### src/rtl/btb_train_sched_pkg.sv
// Shared types and defaults for the BTB commit-side training scheduler.
package btb_train_sched_pkg;

  localparam int BtbAddrW       = 32;
  localparam int BtbDepth       = 32;
  localparam int BtbIdxW        = $clog2(BtbDepth);
  localparam int BtbSimBrCom    = 2;
  localparam int BtbTrainQDepth = 4;

  // Scheduler phases: INIT after reset, RUN while training, FLUSH on request.
  typedef enum logic [1:0] {
    INIT  = 2'd0,
    RUN   = 2'd1,
    FLUSH = 2'd2
  } BtbState_t;

  // One training queue entry. The queue stores this layout as a flat vector
  // {taken_, addr, tar} so the address width can follow the top parameter.
  typedef struct packed {
    logic                taken_;
    logic [BtbAddrW-1:0] addr;
    logic [BtbAddrW-1:0] tar;
  } BtbTrainEnt_t;

endpackage

### src/rtl/btb_train_fifo.sv
// In-order queue: up to NPUSH packed pushes and one pop per cycle.
// Pointers wrap modulo DEPTH; a separate count tells full from empty.
module btb_train_fifo #(
  parameter int W     = 65,
  parameter int NPUSH = 2,
  parameter int DEPTH = 4
) (
  input  logic                       clk,
  input  logic                       rst_ni,
  input  logic                       clr_i,
  input  logic                       push_en_i,
  input  logic [NPUSH-1:0]           push_vld_i,
  input  logic [NPUSH*W-1:0]         push_data_i,
  input  logic                       pop_i,
  output logic [W-1:0]               head_o,
  output logic [$clog2(DEPTH):0]     count_o
);

  localparam int PW = $clog2(DEPTH);
  localparam int CW = $clog2(DEPTH) + 1;

  logic [W-1:0]  mem_q [DEPTH];
  logic [PW-1:0] rd_q, rd_d;
  logic [PW-1:0] wr_q, wr_d;
  logic [CW-1:0] cnt_q, cnt_d;
  logic [PW-1:0] slot_pos [NPUSH];
  logic [CW-1:0] n_push;
  logic          pop_ok;

  // Valid slots land at consecutive positions so pushed entries stay packed.
  always_comb begin
    n_push = '0;
    for (int s = 0; s < NPUSH; s++) begin
      slot_pos[s] = wr_q + n_push[PW-1:0];
      if (push_en_i && push_vld_i[s]) begin
        n_push = n_push + CW'(1);
      end
    end
  end

  assign pop_ok = pop_i && (cnt_q != '0);

  // Pointer and occupancy update; clear wins over any push or pop.
  always_comb begin
    rd_d  = rd_q;
    wr_d  = wr_q;
    cnt_d = cnt_q;
    if (clr_i) begin
      rd_d  = '0;
      wr_d  = '0;
      cnt_d = '0;
    end else begin
      wr_d  = wr_q + n_push[PW-1:0];
      if (pop_ok) begin
        rd_d = rd_q + PW'(1);
      end
      cnt_d = cnt_q + n_push - CW'(pop_ok);
    end
  end

  // Storage array; contents need no reset since count gates their use.
  always_ff @(posedge clk) begin
    for (int s = 0; s < NPUSH; s++) begin
      if (push_en_i && push_vld_i[s] && !clr_i) begin
        mem_q[slot_pos[s]] <= push_data_i[s*W +: W];
      end
    end
  end

  // Pointer and count registers.
  always_ff @(posedge clk or negedge rst_ni) begin
    if (!rst_ni) begin
      rd_q  <= '0;
      wr_q  <= '0;
      cnt_q <= '0;
    end else begin
      rd_q  <= rd_d;
      wr_q  <= wr_d;
      cnt_q <= cnt_d;
    end
  end

  assign head_o  = mem_q[rd_q];
  assign count_o = cnt_q;

endmodule

### src/rtl/btb_train_sched.sv
// BTB training scheduler: queues resolved-branch commits, drains one per
// cycle onto the BTB write port, and runs full-table clear walks after reset
// and on flush requests.
module btb_train_sched
  import btb_train_sched_pkg::*;
#(
  parameter int ADDR     = BtbAddrW,
  parameter int BTB_D    = BtbDepth,
  parameter int SIMBRCOM = BtbSimBrCom,
  parameter int QDEPTH   = BtbTrainQDepth
) (
  input  logic                       clk,
  input  logic                       reset_,
  input  logic [SIMBRCOM-1:0]        pc_chg_com_,
  input  logic [SIMBRCOM-1:0]        chg_taken_,
  input  logic [SIMBRCOM*ADDR-1:0]   com_addr,
  input  logic [SIMBRCOM*ADDR-1:0]   com_tar_addr,
  input  logic                       flush_,
  output logic                       com_stall,
  output logic                       btb_we_,
  output logic                       btb_clr_,
  output logic [$clog2(BTB_D)-1:0]   btb_wr_idx,
  output logic                       btb_wr_taken_,
  output logic [ADDR-1:0]            btb_wr_addr,
  output logic [ADDR-1:0]            btb_wr_tar,
  output logic                       btb_ready
);

  localparam int IDXW = $clog2(BTB_D);
  localparam int EW   = 1 + 2*ADDR;
  localparam int CW   = $clog2(QDEPTH) + 1;

  BtbState_t              state_q;
  logic [IDXW-1:0]        walk_q;
  logic                   we_q;
  logic                   clr_q;
  logic                   ready_q;
  logic [IDXW-1:0]        idx_q;
  logic                   taken_q;
  logic [ADDR-1:0]        addr_q;
  logic [ADDR-1:0]        tar_q;

  logic [SIMBRCOM*EW-1:0] push_data;
  logic [EW-1:0]          head;
  logic [CW-1:0]          count;
  logic                   stall;
  logic                   push_en;
  logic                   pop;

  // Pack each slot as {taken_, addr, tar}, matching BtbTrainEnt_t.
  for (genvar gi = 0; gi < SIMBRCOM; gi++) begin : g_pack
    assign push_data[gi*EW +: EW] = {chg_taken_[gi],
                                     com_addr[gi*ADDR +: ADDR],
                                     com_tar_addr[gi*ADDR +: ADDR]};
  end

  // Stall depends only on registered state so the producer sees it early.
  assign stall   = (state_q != RUN) || (count > CW'(QDEPTH - SIMBRCOM));
  assign push_en = !stall && flush_;
  assign pop     = (state_q == RUN) && (count != '0) && flush_;

  btb_train_fifo #(
    .W     (EW),
    .NPUSH (SIMBRCOM),
    .DEPTH (QDEPTH)
  ) u_fifo (
    .clk         (clk),
    .rst_ni      (reset_),
    .clr_i       (!flush_),
    .push_en_i   (push_en),
    .push_vld_i  (~pc_chg_com_),
    .push_data_i (push_data),
    .pop_i       (pop),
    .head_o      (head),
    .count_o     (count)
  );

  // Phase FSM with registered BTB port: clear walk, then one training write per cycle.
  always_ff @(posedge clk or negedge reset_) begin
    if (!reset_) begin
      state_q <= INIT;
      walk_q  <= '0;
      we_q    <= 1'b1;
      clr_q   <= 1'b1;
      ready_q <= 1'b0;
      idx_q   <= '0;
      taken_q <= 1'b0;
      addr_q  <= '0;
      tar_q   <= '0;
    end else if (!flush_) begin
      // Any flush request restarts the walk; queued work is discarded.
      state_q <= FLUSH;
      walk_q  <= '0;
      we_q    <= 1'b1;
      clr_q   <= 1'b1;
      ready_q <= 1'b0;
    end else begin
      case (state_q)
        INIT, FLUSH: begin
          we_q    <= 1'b0;
          clr_q   <= 1'b0;
          idx_q   <= walk_q;
          walk_q  <= walk_q + IDXW'(1);
          ready_q <= 1'b0;
          if (walk_q == IDXW'(BTB_D - 1)) begin
            state_q <= RUN;
          end
        end
        RUN: begin
          ready_q <= 1'b1;
          clr_q   <= 1'b1;
          if (pop) begin
            we_q    <= 1'b0;
            taken_q <= head[EW-1];
            addr_q  <= head[2*ADDR-1:ADDR];
            tar_q   <= head[ADDR-1:0];
            idx_q   <= head[ADDR+IDXW+1:ADDR+2];
          end else begin
            we_q <= 1'b1;
          end
        end
        default: begin
          state_q <= INIT;
          walk_q  <= '0;
        end
      endcase
    end
  end

  assign com_stall     = stall;
  assign btb_we_       = we_q;
  assign btb_clr_      = clr_q;
  assign btb_wr_idx    = idx_q;
  assign btb_wr_taken_ = taken_q;
  assign btb_wr_addr   = addr_q;
  assign btb_wr_tar    = tar_q;
  assign btb_ready     = ready_q;

endmodule
### config.mk
export PLATFORM = asap7
export DESIGN_NAME = btb_train_sched
export DESIGN_NICKNAME = d
export VERILOG_FILES = /design/src/rtl/btb_train_sched_pkg.sv /design/src/rtl/btb_train_fifo.sv /design/src/rtl/btb_train_sched.sv
export SDC_FILE = /design/constraint.sdc
export NUM_CORES = 1
export LEC_CHECK = 0
export ABC_AREA = 1
export BUFFER_PORTS_ARGS = -buffer_cell BUFx2_ASAP7_75t_R
export CORE_AREA = 1 1 31.9 32.1
export CORNER = WC
export DETAILED_ROUTE_END_ITERATION = 16
export DIE_AREA = 0 0 32.9 33.1
export GPL_ROUTABILITY_DRIVEN = 0
export SLEW_MARGIN = 20
export SYNTH_ARGS = -nofsm -noshare
export SYNTH_HDL_FRONTEND = slang
export SYNTH_SLANG_ARGS = --single-unit
### constraint.sdc
# times in ps, capacitances in fF
create_clock -name clk -period 990 [get_ports clk]
set_input_delay 198 -clock clk [delete_from_list [all_inputs] [get_ports clk]]
set_output_delay 198 -clock clk [all_outputs]
set_load 5 [all_outputs]
==> results of run 1 <==
-- synth_stat cells --
master / number / area, sq um
OA21x2: 132 / 13.5
BUFx3: 45 / 3.94
AO32x1: 1 / 0.117
AOI21x1: 137 / 16.0
BUFx2: 153 / 11.2
NAND2x2: 57 / 8.31
AO221x1: 1 / 0.146
NAND3x1: 133 / 21.3
INVx1: 353 / 15.4
AND3x1: 9 / 0.787
AO22x1: 5 / 0.656
NAND3x2: 2 / 0.583
NOR3x2: 2 / 0.583
FAx1: 1 / 0.204
INVx2: 4 / 0.233
OR2x2: 1 / 0.0875
NAND2x1: 413 / 36.1
INVx4: 1 / 0.0875
BUFx4f: 11 / 1.28
BUFx5: 10 / 1.17
NOR2x1: 79 / 6.91
BUFx6f: 3 / 0.437
OAI21x1: 458 / 53.4
DFFHQNx1: 260 / 75.8
AOI22x1: 60 / 8.75
AO21x1: 216 / 18.9
OR3x1: 3 / 0.262
DFFASRHQNx1: 87 / 33.0
TIEHIx1: 1 / 0.0437
AND2x2: 14 / 1.22
XOR2x2: 3 / 0.481
-- report_power, final --
part	internal, uW	total [uW]	switching [uW]
clock	139	266	127
sequential	313	315	1.21
combinational	13.1	43.6	27.2
total	465	625	156
-- metal layers --
| metal | GRT usage [%] | vias up | share of wire [%] |
|---|---|---|---|
| M5 | 2.09 | 0 | 3.4 |
| M2 | 23.3 | 13300 | 43 |
| M6 | 0 | 0 | 0 |
| M3 | 17.5 | 1160 | 46 |
| M4 | 1.66 | 173 | 8.1 |
| M1 | - | 8858 | - |
| M7 | 0 | - | 0 |
-- registers in the layout, summed over array words and instances (netlist names) --
register and count:
u_fifo.rd_q 2, btb_we_ 1, u_fifo.mem_q 260, walk_q 5
state_q 2, btb_wr_taken_ 1, u_fifo.count_o 3, u_fifo.wr_q 2
btb_wr_idx 5, btb_ready 1, btb_wr_addr 32, btb_clr_ 1
btb_wr_tar 32
-- path summary, 6_finish.rpt --
path                                        to  slack [ps]  cells past startpoint       startpoint
max                        u_fifo.mem_q[3][60]         248                     10       state_q[0]
min                            btb_wr_addr[27]          84                      1  btb_wr_addr[27]
max reg2reg                u_fifo.mem_q[3][60]         248                     10       state_q[0]
min reg2reg                    btb_wr_addr[27]          84                      1  btb_wr_addr[27]
max in group asynchronous              btb_we_         666                      2           reset_
min in group asynchronous      btb_wr_addr[15]          97                      1           reset_
-- final cells by class --
type / count / area [sq um] / area share (%)
clock buffer: 32 / 8.18 / 2.30
clock inverter: 10 / 0.948 / 0.266
multi-input combinational: 1727 / 188 / 52.9
tap: 286 / 8.34 / 2.34
sequential: 347 / 109 / 30.5
timing repair buffer: 273 / 21.9 / 6.14
inverter: 358 / 16.0 / 4.48
tie: 87 / 3.81 / 1.07
-- cells in the final DEF (no fill, tap or decap), drive strengths merged --
cell type	Yosys	final
AND2	14	14
AND3	9	9
AO21	216	216
AO22	5	5
AO221	1	1
AO32	1	1
AOI21	137	137
AOI22	60	60
BUF	222	305
DFFASRHQN	87	87
DFFHQN	260	260
FA	1	1
INV	358	368
NAND2	470	470
NAND3	135	135
NOR2	79	79
NOR3	2	2
OA21	132	132
OAI21	458	458
OR2	1	1
OR3	3	3
TIEHI	1	87
XOR2	3	3
-- through the flow --
| stage | hold slack (ps) | power (uW) | cell area [sq um] |
|---|---|---|---|
| final | 84.0 | 625 | 356 |
| after global routing | 85.6 | 640 | 356 |
| after CTS | 83.9 | 628 | 356 |
| after detailed placement | 83.9 | 368 | 347 |
| after global placement | 82.9 | 368 | 347 |
| after floorplan | 80.2 | 345 | 335 |
-- critical path, delay by kind of cell, from the launching register on --
kind / cells / cell delay (ps)
buffers and inverters: 4 / 277
flip-flops: 1 / 129
AO/OA/AOI/OAI: 2 / 66
AND/OR/NAND/NOR: 4 / 176
-- logic make-up (layout without fill, tap and decap cells) --
| kind of cell | Yosys count | in the layout | share of synthesized area (%) |
|---|---|---|---|
| AO/OA/AOI/OAI | 1010 | 1010 | 33.7 |
| AND/OR/NAND/NOR | 713 | 713 | 23.0 |
| buffers and inverters | 580 | 673 | 10.2 |
| flip-flops | 347 | 347 | 32.9 |
| XOR/XNOR | 3 | 3 | 0.145 |
| adder cells (fa/ha/maj) | 1 | 1 | 0.0617 |
| other | 1 | 87 | 0.0132 |
==> impl_results.md, run 1 <==
- WL M2: about 3600 microns
- Post-Route Setup TNS: 0 ps
- Post-DR vias/cell: ~7.5
- WL M4: slightly below 700 microns
- # rows: 114
- Dpl cells: slightly above 3000
- Port Buffers: between 200 and 250
- CTS tree: done
- Vias in the first global route: 21200
- Worst skew pair latency: 139 ps
- Final Hold Viols: 0
- Cell count after synthesis: between 2000 and 3000
- Max Slew Vio Count: 0
- DRT Pass-1 Iters: 4
- Final setup fails: 0
- Critical Path RT: roughly 1100 ps
- Startpoint Class: flip-flop
- Ant diodes: 0
- Postcts setup bufs: 0
- Critical-path cell list: INVx2, NAND3x2, NOR2x1, NAND2x2, INVx2, NAND3x1, BUFx5, BUFx5, OAI21x1, OAI21x1
- Slowest CP cell: DFFASRHQNx1
- Max incr delay on CP: 129 ps
- Fraction of layout cells with a size suffix above 1: 18.9%
- Initial Util: around a third
- Max Fanout on Critical Path: 42
- Post-CTS sizing: 0
- Post-synthesis sequential area ratio: 32.9%
- DRT iter0 DRCs: about 330
- Detail Route M3 WL: roughly 3900 microns
- Clk sink count: approximately 350
- Hold/Removal Path Class: flip-flop to flip-flop
- CTS buffer count: 23
- Slack of the critical path: ~250 ps
- Slew Limit Headroom: between 10% and 20%
- Fin nets: about 3000
- # fillers: 4825
- Max VDD drop: between 0.0009 and 0.001 V
- Largest net degree at the start of global routing: roughly 70
- Leakage: about 4.4 uW
- Die Span X: about 33 microns
- Avg WL per Cell: 2.71 microns
- Post-CTS Hold Buffers: 0
- F_max: approximately 1300 MHz
- Yosys warnings: 1
- HPWL Detailed: between 5000 and 6000 microns
- Distinct cell type count of the synthesized netlist: 31
- Core Util, Final: between 30 and 40%
- Flip-flop and latch count after synthesis: 347
- Final period utilization: about three quarters
- First-pass GRT wire length: about 13000 microns
- Pre-CTS WS: approximately 180 ps
- Worst-path clk slew: approximately 25 ps
- DRC errors left: 0
- DIE HEIGHT: approximately 33 microns
- Area grow syn2layout: 7.65%
- Root Driver: BUFx8
- Worst-case clock buffer depth: 3
- Syn avg cell area: around 0.12 sq um
- Run status: complete, no violations
- Congestion Overflow GR: 0
- Antenna viol nets, final: 0
- Vias: roughly 23000
- CTS H-Tree Depth: 1
- Cell Pwr Density: roughly 1800 mW/mm^2
- Crit path capture type: flip-flop
- Tmin final: approximately 740 ps
- Drt total wl: between 8000 and 9000 microns
- Worst Tran Pin Value: roughly 260 ps
- Die ar.: about 0.0011 sq mm
- Core Area: 949 sq um
- Final Skew: 16.5 ps
- Max-Cap Viols: 0
- Top-Level Pins: 209
- GRT Resource Usage Total: 9.14%
- Worst setup path class: flip-flop to flip-flop
- RSZ-0062 raised after global routing: no
- Cell Area, Synth: between 300 and 400 sq um
- Layout Cells excl Fill: 3120
- WP data arrival: roughly 850 ps
(Power assumes the default switching activity.)
==> run 2: changes to the inputs <==
Clock period 990 ps to 711 ps, I/O delays scaled along.
==> impl_results.md, run 2 (same netlist as run 1, synthesis figures left out) <==
- CTS tree: done
- Final Skew: between 15 and 20 ps
- Worst-path clk slew: 24 ps
- Post-CTS sizing: 0
- Ant diodes: 0
- RR Endpoint: u_fifo.mem_q[0][5]
- Worst Setup SP: state_q[1]
- Gate power share: between 6 and 7%
- Clk pwr share: ~44%
- Initial Util: roughly a third
- Top delay family on crit path: simple AND/OR/NAND/NOR gates
- Run status: complete, no violations
- Sw Ratio: roughly a quarter
- Fraction of layout cells with a size suffix above 1: 19.8%
- Final Hold Viols: 0
- Hold/Removal Path Class: input port to asynchronous set/reset pin
- Avg WL per Cell: roughly 2.7 microns
- Gr busiest metal: M2
- Critical-path cell list: INVx2, NOR2x1, NAND2x1, BUFx2
- Vias in the first global route: ~21000
- Max FFs per register: 260
- Slew Limit Headroom: between 20% and 30%
- Critical Path RT: approximately 570 ps
- Top-Level Pins: 209
- CTS H-Tree Depth: 1
- Fin nets: between 2000 and 3000
- Vias: approximately 23000
- Worst skew pair latency: between 100 and 150 ps
- Worst R2R Start: u_fifo.count_o[1]
- DRT Pass-1 Iters: 4
- F_max: 1610 MHz
- Max VDD drop: ~0.0016 V
- Commonest non-fill, non-tap cell in the layout: OAI21x1
- Worst-case clock buffer depth: 3
- M3 usage: about 18%
- Max incr delay on CP: between 100 and 150 ps
- Sw power: around 210 uW
- Core Area: ~950 sq um
- Die ar.: 0.00109 sq mm
- WP data arrival: about 480 ps
- Post-CTS Hold Buffers: 0
- First-pass GRT wire length: between 10000 and 15000 microns
- DRT iter0 DRCs: ~320
- Crit path buf inv count: 2
- Post-DR vias/cell: about 7.4
- Leakage: ~4.5 uW
- Final Total Pwr: between 800 and 900 uW
- Flop pwr share: 49.4%
- Port Buffers: 208
- Logic depth of the worst path, buffers included: 4
- M2 Use GR: between 20% and 30%
- CTS buffer count: 24
- Area grow syn2layout: 8.95%
- Pint: between 600 and 700 uW
- Drt total wl: ~8400 microns
- Area of the multi-input gates: roughly 190 sq um
- Setup crit end: com_stall
- Root Driver: BUFx8
- DRC errors left: 0
- Highest-count cells in the layout ignoring fill and taps: OAI21x1 (458), NAND2x1 (413), INVx1 (349)
- Startpoint Class: flip-flop
- Slowest CP cell: DFFASRHQNx1
- Cell Pwr Density: 2460 mW/mm^2
- # fillers: about 4800
- Tmin final: around 620 ps
- Clk sink count: roughly 350
- Worst Tran Pin Value: around 250 ps
- Die Span X: about 33 microns
- # rows: 114
- Post-Route Setup TNS: 0 ps
- Largest net degree at the start of global routing: 80
- Congestion Overflow GR: 0
- Final setup fails: 0
- RSZ-0062 raised after global routing: no
- Max Fanout on Critical Path: 14
- Reg area: 109 sq um
- GRT Resource Usage Total: 9.13%
- HPWL Detailed: ~5600 microns
- Max Slew Vio Count: 0
- Postcts setup bufs: 0
- Antenna viol nets, final: 0
- DIE HEIGHT: 33.1 microns
- Crit path capture type: primary output
- Final period utilization: between 80% and 90%
- Max-Cap Viols: 0
- GR Util M4: 1.70%
- Worst setup path class: flip-flop to primary output
- R2R Setup Slk: between 100 and 150 ps
- Worst R2R Path Depth: 9
-- run 2: changes by cell type in the layout (fill, tap and decap cells not counted), moves of 2 or more --
cell	delta
BUFx2	+13
BUFx6f	+13
BUFx3	+9
BUFx4f	+5
BUFx8	-4
INVx3	-4
BUFx16f	+2
BUFx5	+2
INVx5	-2
-- run 2: worst register-to-register path, stage by stage (launching register included) --
cell and delay [ps]:
DFFASRHQNx1 107, OAI21x1 49, INVx1 46, NAND3x2 54, NOR2x1 30, OAI21x1 90, BUFx5 115, OAI21x1 52
NAND2x1 28, NAND2x1 15
-- run 2: area by class of cell --
class / count / share of cell area [%]
Multi-Input combinational cell: 1727 / 52.2
Sequential cell: 347 / 30.2
Timing Repair Buffer: 305 / 7.03
Inverter: 358 / 4.43
Clock buffer: 41 / 2.64
Tap cell: 286 / 2.31
Tie cell: 87 / 1.06
Clock inverter: 2 / 0.117
-- run 2: worst min path at each step --
stage | startpoint | to | slack [ps] | depth (start not counted)
final | reset_ | btb_wr_addr[14] | 30 | 1
after global routing | reset_ | btb_wr_addr[14] | 22 | 1
after CTS | reset_ | btb_wr_addr[15] | 29 | 1
after detailed placement | btb_wr_addr[7] | btb_wr_addr[7] | 83 | 1
after global placement | btb_wr_addr[16] | btb_wr_addr[16] | 84 | 1
after floorplan | btb_wr_addr[0] | btb_wr_addr[0] | 80 | 1
-- run 2: per-layer routing --
| metal | up-vias | wire, microns |
|---|---|---|
| M1 | 8925 | - |
| M2 | 13200 | 3580 |
| M3 | 1066 | 3920 |
| M4 | 171 | 629 |
| M5 | 0 | 261 |
| M6 | 0 | 0 |
| M7 | - | 0 |
-- run 2: power groups by stage --
stage | registers (uW) | clock network, uW | logic (uW)
after floorplan | 451 | 0 | 27.9
after global placement | 451 | 0 | 60.5
after detailed placement | 451 | 0 | 60.4
after CTS | 438 | 394 | 60.4
after global routing | 438 | 410 | 63.2
final | 438 | 389 | 60.0
-- run 2: per-stage QoR --
| step | cells | hold WS, ps | setup WS, ps | util (%) | cell area (sq um) |
|---|---|---|---|---|---|
| floorplan | 2741 | 80.2 | 137 | - | 335 |
| global placement | 3110 | 83.5 | 51.1 | 36.9 | 351 |
| detailed placement | 3110 | 83.2 | 52.3 | 36.9 | 351 |
| CTS | 3153 | 29.0 | 82.0 | 38.0 | 361 |
| global route | 3153 | 22.0 | 64.6 | 38.0 | 361 |
| finish | 3153 | 29.8 | 91.8 | 38.0 | 361 |
==> run 3: changes to the inputs <==
Settings changed: CELL_PAD_IN_SITES_DETAIL_PLACEMENT set to 1, CELL_PAD_IN_SITES_GLOBAL_PLACEMENT set to 2, PLACE_DENSITY_LB_ADDON set to 0.1, REMOVE_ABC_BUFFERS set to 1.
==> impl_results.md, run 3 (same netlist as run 1, synthesis figures left out) <==
- GRT Resource Usage Total: between 10% and 20%
- DIE HEIGHT: between 30 and 40 microns
- Drt total wl: between 9000 and 10000 microns
- Worst R2R Start: u_fifo.count_o[1]
- Startpoint Class: flip-flop
- Pre-CTS WS: 56.1 ps
- Clk sink count: 347
- CTS tree: done
- Antenna viol nets, final: 0
- # fillers: between 5000 and 6000
- Port Buffers: around 210
- Fin nets: between 2000 and 3000
- Post-CTS Hold Buffers: 0
- Run status: complete, no violations
- Leakage: 4.59 uW
- Vias: roughly 24000
- Max VDD drop: ~0.0016 V
- Max Fanout on Critical Path: 14
- Largest net degree at the start of global routing: 73
- HPWL Detailed: ~6100 microns
- DRT iter0 DRCs: around 250
- Top-Level Pins: 209
- Core Area: roughly 950 sq um
- Dpl cells: 3095
- Vias in the first global route: 23000
- Crit path capture type: primary output
- Congestion Overflow GR: 0
- # rows: between 100 and 150
- Hold/Removal Path Class: input port to asynchronous set/reset pin
- Critical-path cell list: INVx2, NOR2x1, NAND2x1, BUFx2
- Commonest non-fill, non-tap cell in the layout: OAI21x1
- Max incr delay on CP: about 120 ps
- DRT Pass-1 Iters: 6
- Die Span X: 32.9 microns
- Fraction of layout cells with a size suffix above 1: about a fifth
- Reg area: approximately 110 sq um
- Worst skew pair latency: about 140 ps
- Initial Util: between 30% and 40%
- Avg WL per Cell: slightly above 3 microns
- RSZ-0062 raised after global routing: no
- CTS H-Tree Depth: 1
- Final Skew: approximately 13 ps
- Slowest CP cell: DFFASRHQNx1
- Highest-count cells in the layout ignoring fill and taps: OAI21x1 (458), NAND2x1 (413), INVx1 (349)
- Area grow syn2layout: 9.28%
- CTS buffer count: 24
- Post-DR vias/cell: around 7.7
- Worst setup path class: flip-flop to primary output
- Final Hold Viols: 0
- Final period utilization: between 80% and 90%
- Critical Path RT: 569 ps
- Ant diodes: 0
- Slack of the critical path: about 100 ps
- Detail Route M3 WL: about 4600 microns
- Cell Pwr Density: ~2600 mW/mm^2
- Final setup fails: 0
- Post-CTS sizing: 0
- Max Slew Vio Count: 0
- Root Driver: BUFx8
- Worst-case clock buffer depth: 3
- F_max: 1630 MHz
- WP data arrival: ~470 ps
- Postcts setup bufs: 0
- DRC errors left: 0
- Area of the multi-input gates: 188 sq um
- Top delay family on crit path: simple AND/OR/NAND/NOR gates
- Slew Limit Headroom: between 20 and 25%
- Die ar.: 0.00109 sq mm
- First-pass GRT wire length: between 10000 and 15000 microns
- WL M4: between 500 and 600 microns
- Tmin final: 613 ps
- Worst Tran Pin Value: 248 ps
- Crit path buf inv count: 2
- Max-Cap Viols: 0
- Worst Setup SP: state_q[1]
- Max FFs per register: 260
- Layout Cells excl Fill: between 3000 and 4000
- WL M2: 4180 microns
- Worst-path clk slew: around 26 ps
-- run 3: stage by stage --
step | utilization (%) | hold slack, ps | total power, uW | TNS (ps) | instance area [sq um]
6_report | 38.1 | 29.7 | 923 | 0 | 362
5_1_grt | 38.1 | 27.1 | 946 | 0 | 362
4_1_cts | 38.0 | 32.8 | 930 | 0 | 360
3_5_place_dp | 36.8 | 83.9 | 513 | 0 | 349
3_3_place_gp | 36.8 | 83.4 | 512 | 0 | 349
2_1_floorplan | - | 80.2 | 478 | -690532 | 317
-- run 3: metal layers --
metal  track usage, %  vias up  share of wire [%]
M1                  -     8903                  -
M2               26.2    14200                 44
M3               21.1     1002                 48
M4               1.51      162                5.6
M5               1.32        2                2.0
M6                  0        0                  0
M7                  0        -                  0
-- run 3: where the power goes --
group	switching [uW]	total, uW	internal (uW)
logic	39.1	60.8	18.3
clock network	181	425	243
registers	1.64	438	435
-- run 3: final timing paths --
check / to / slack (ps) / cells past startpoint
max in group asynchronous: btb_wr_addr[29] / 499 / 2
hold reg to reg: btb_wr_addr[18] / 83 / 1
min in group clk: u_fifo.mem_q[2][1] / 44 / 3
setup reg to reg: u_fifo.mem_q[2][26] / 110 / 10
hold / removal: btb_wr_addr[4] / 30 / 1
setup / recovery: com_stall / 98 / 4
-- run 3: final cells by class --
class / count / share of cell area [%]
clock buffers: 38 / 2.87
flip-flops and latches: 347 / 30.1
multi-input cells: 1727 / 52.1
tie cells: 87 / 1.05
inverters: 358 / 4.41
well taps: 286 / 2.31
clock inverters: 6 / 0.133
repair buffers: 294 / 7.06
-- run 3: worst reg2reg max path, delay by kind of cell, from the launching register on --
family / cells / stage delay [ps]
simple gates: 4 / 157
flops: 1 / 108
buf+inv: 3 / 160
compound gates: 3 / 161
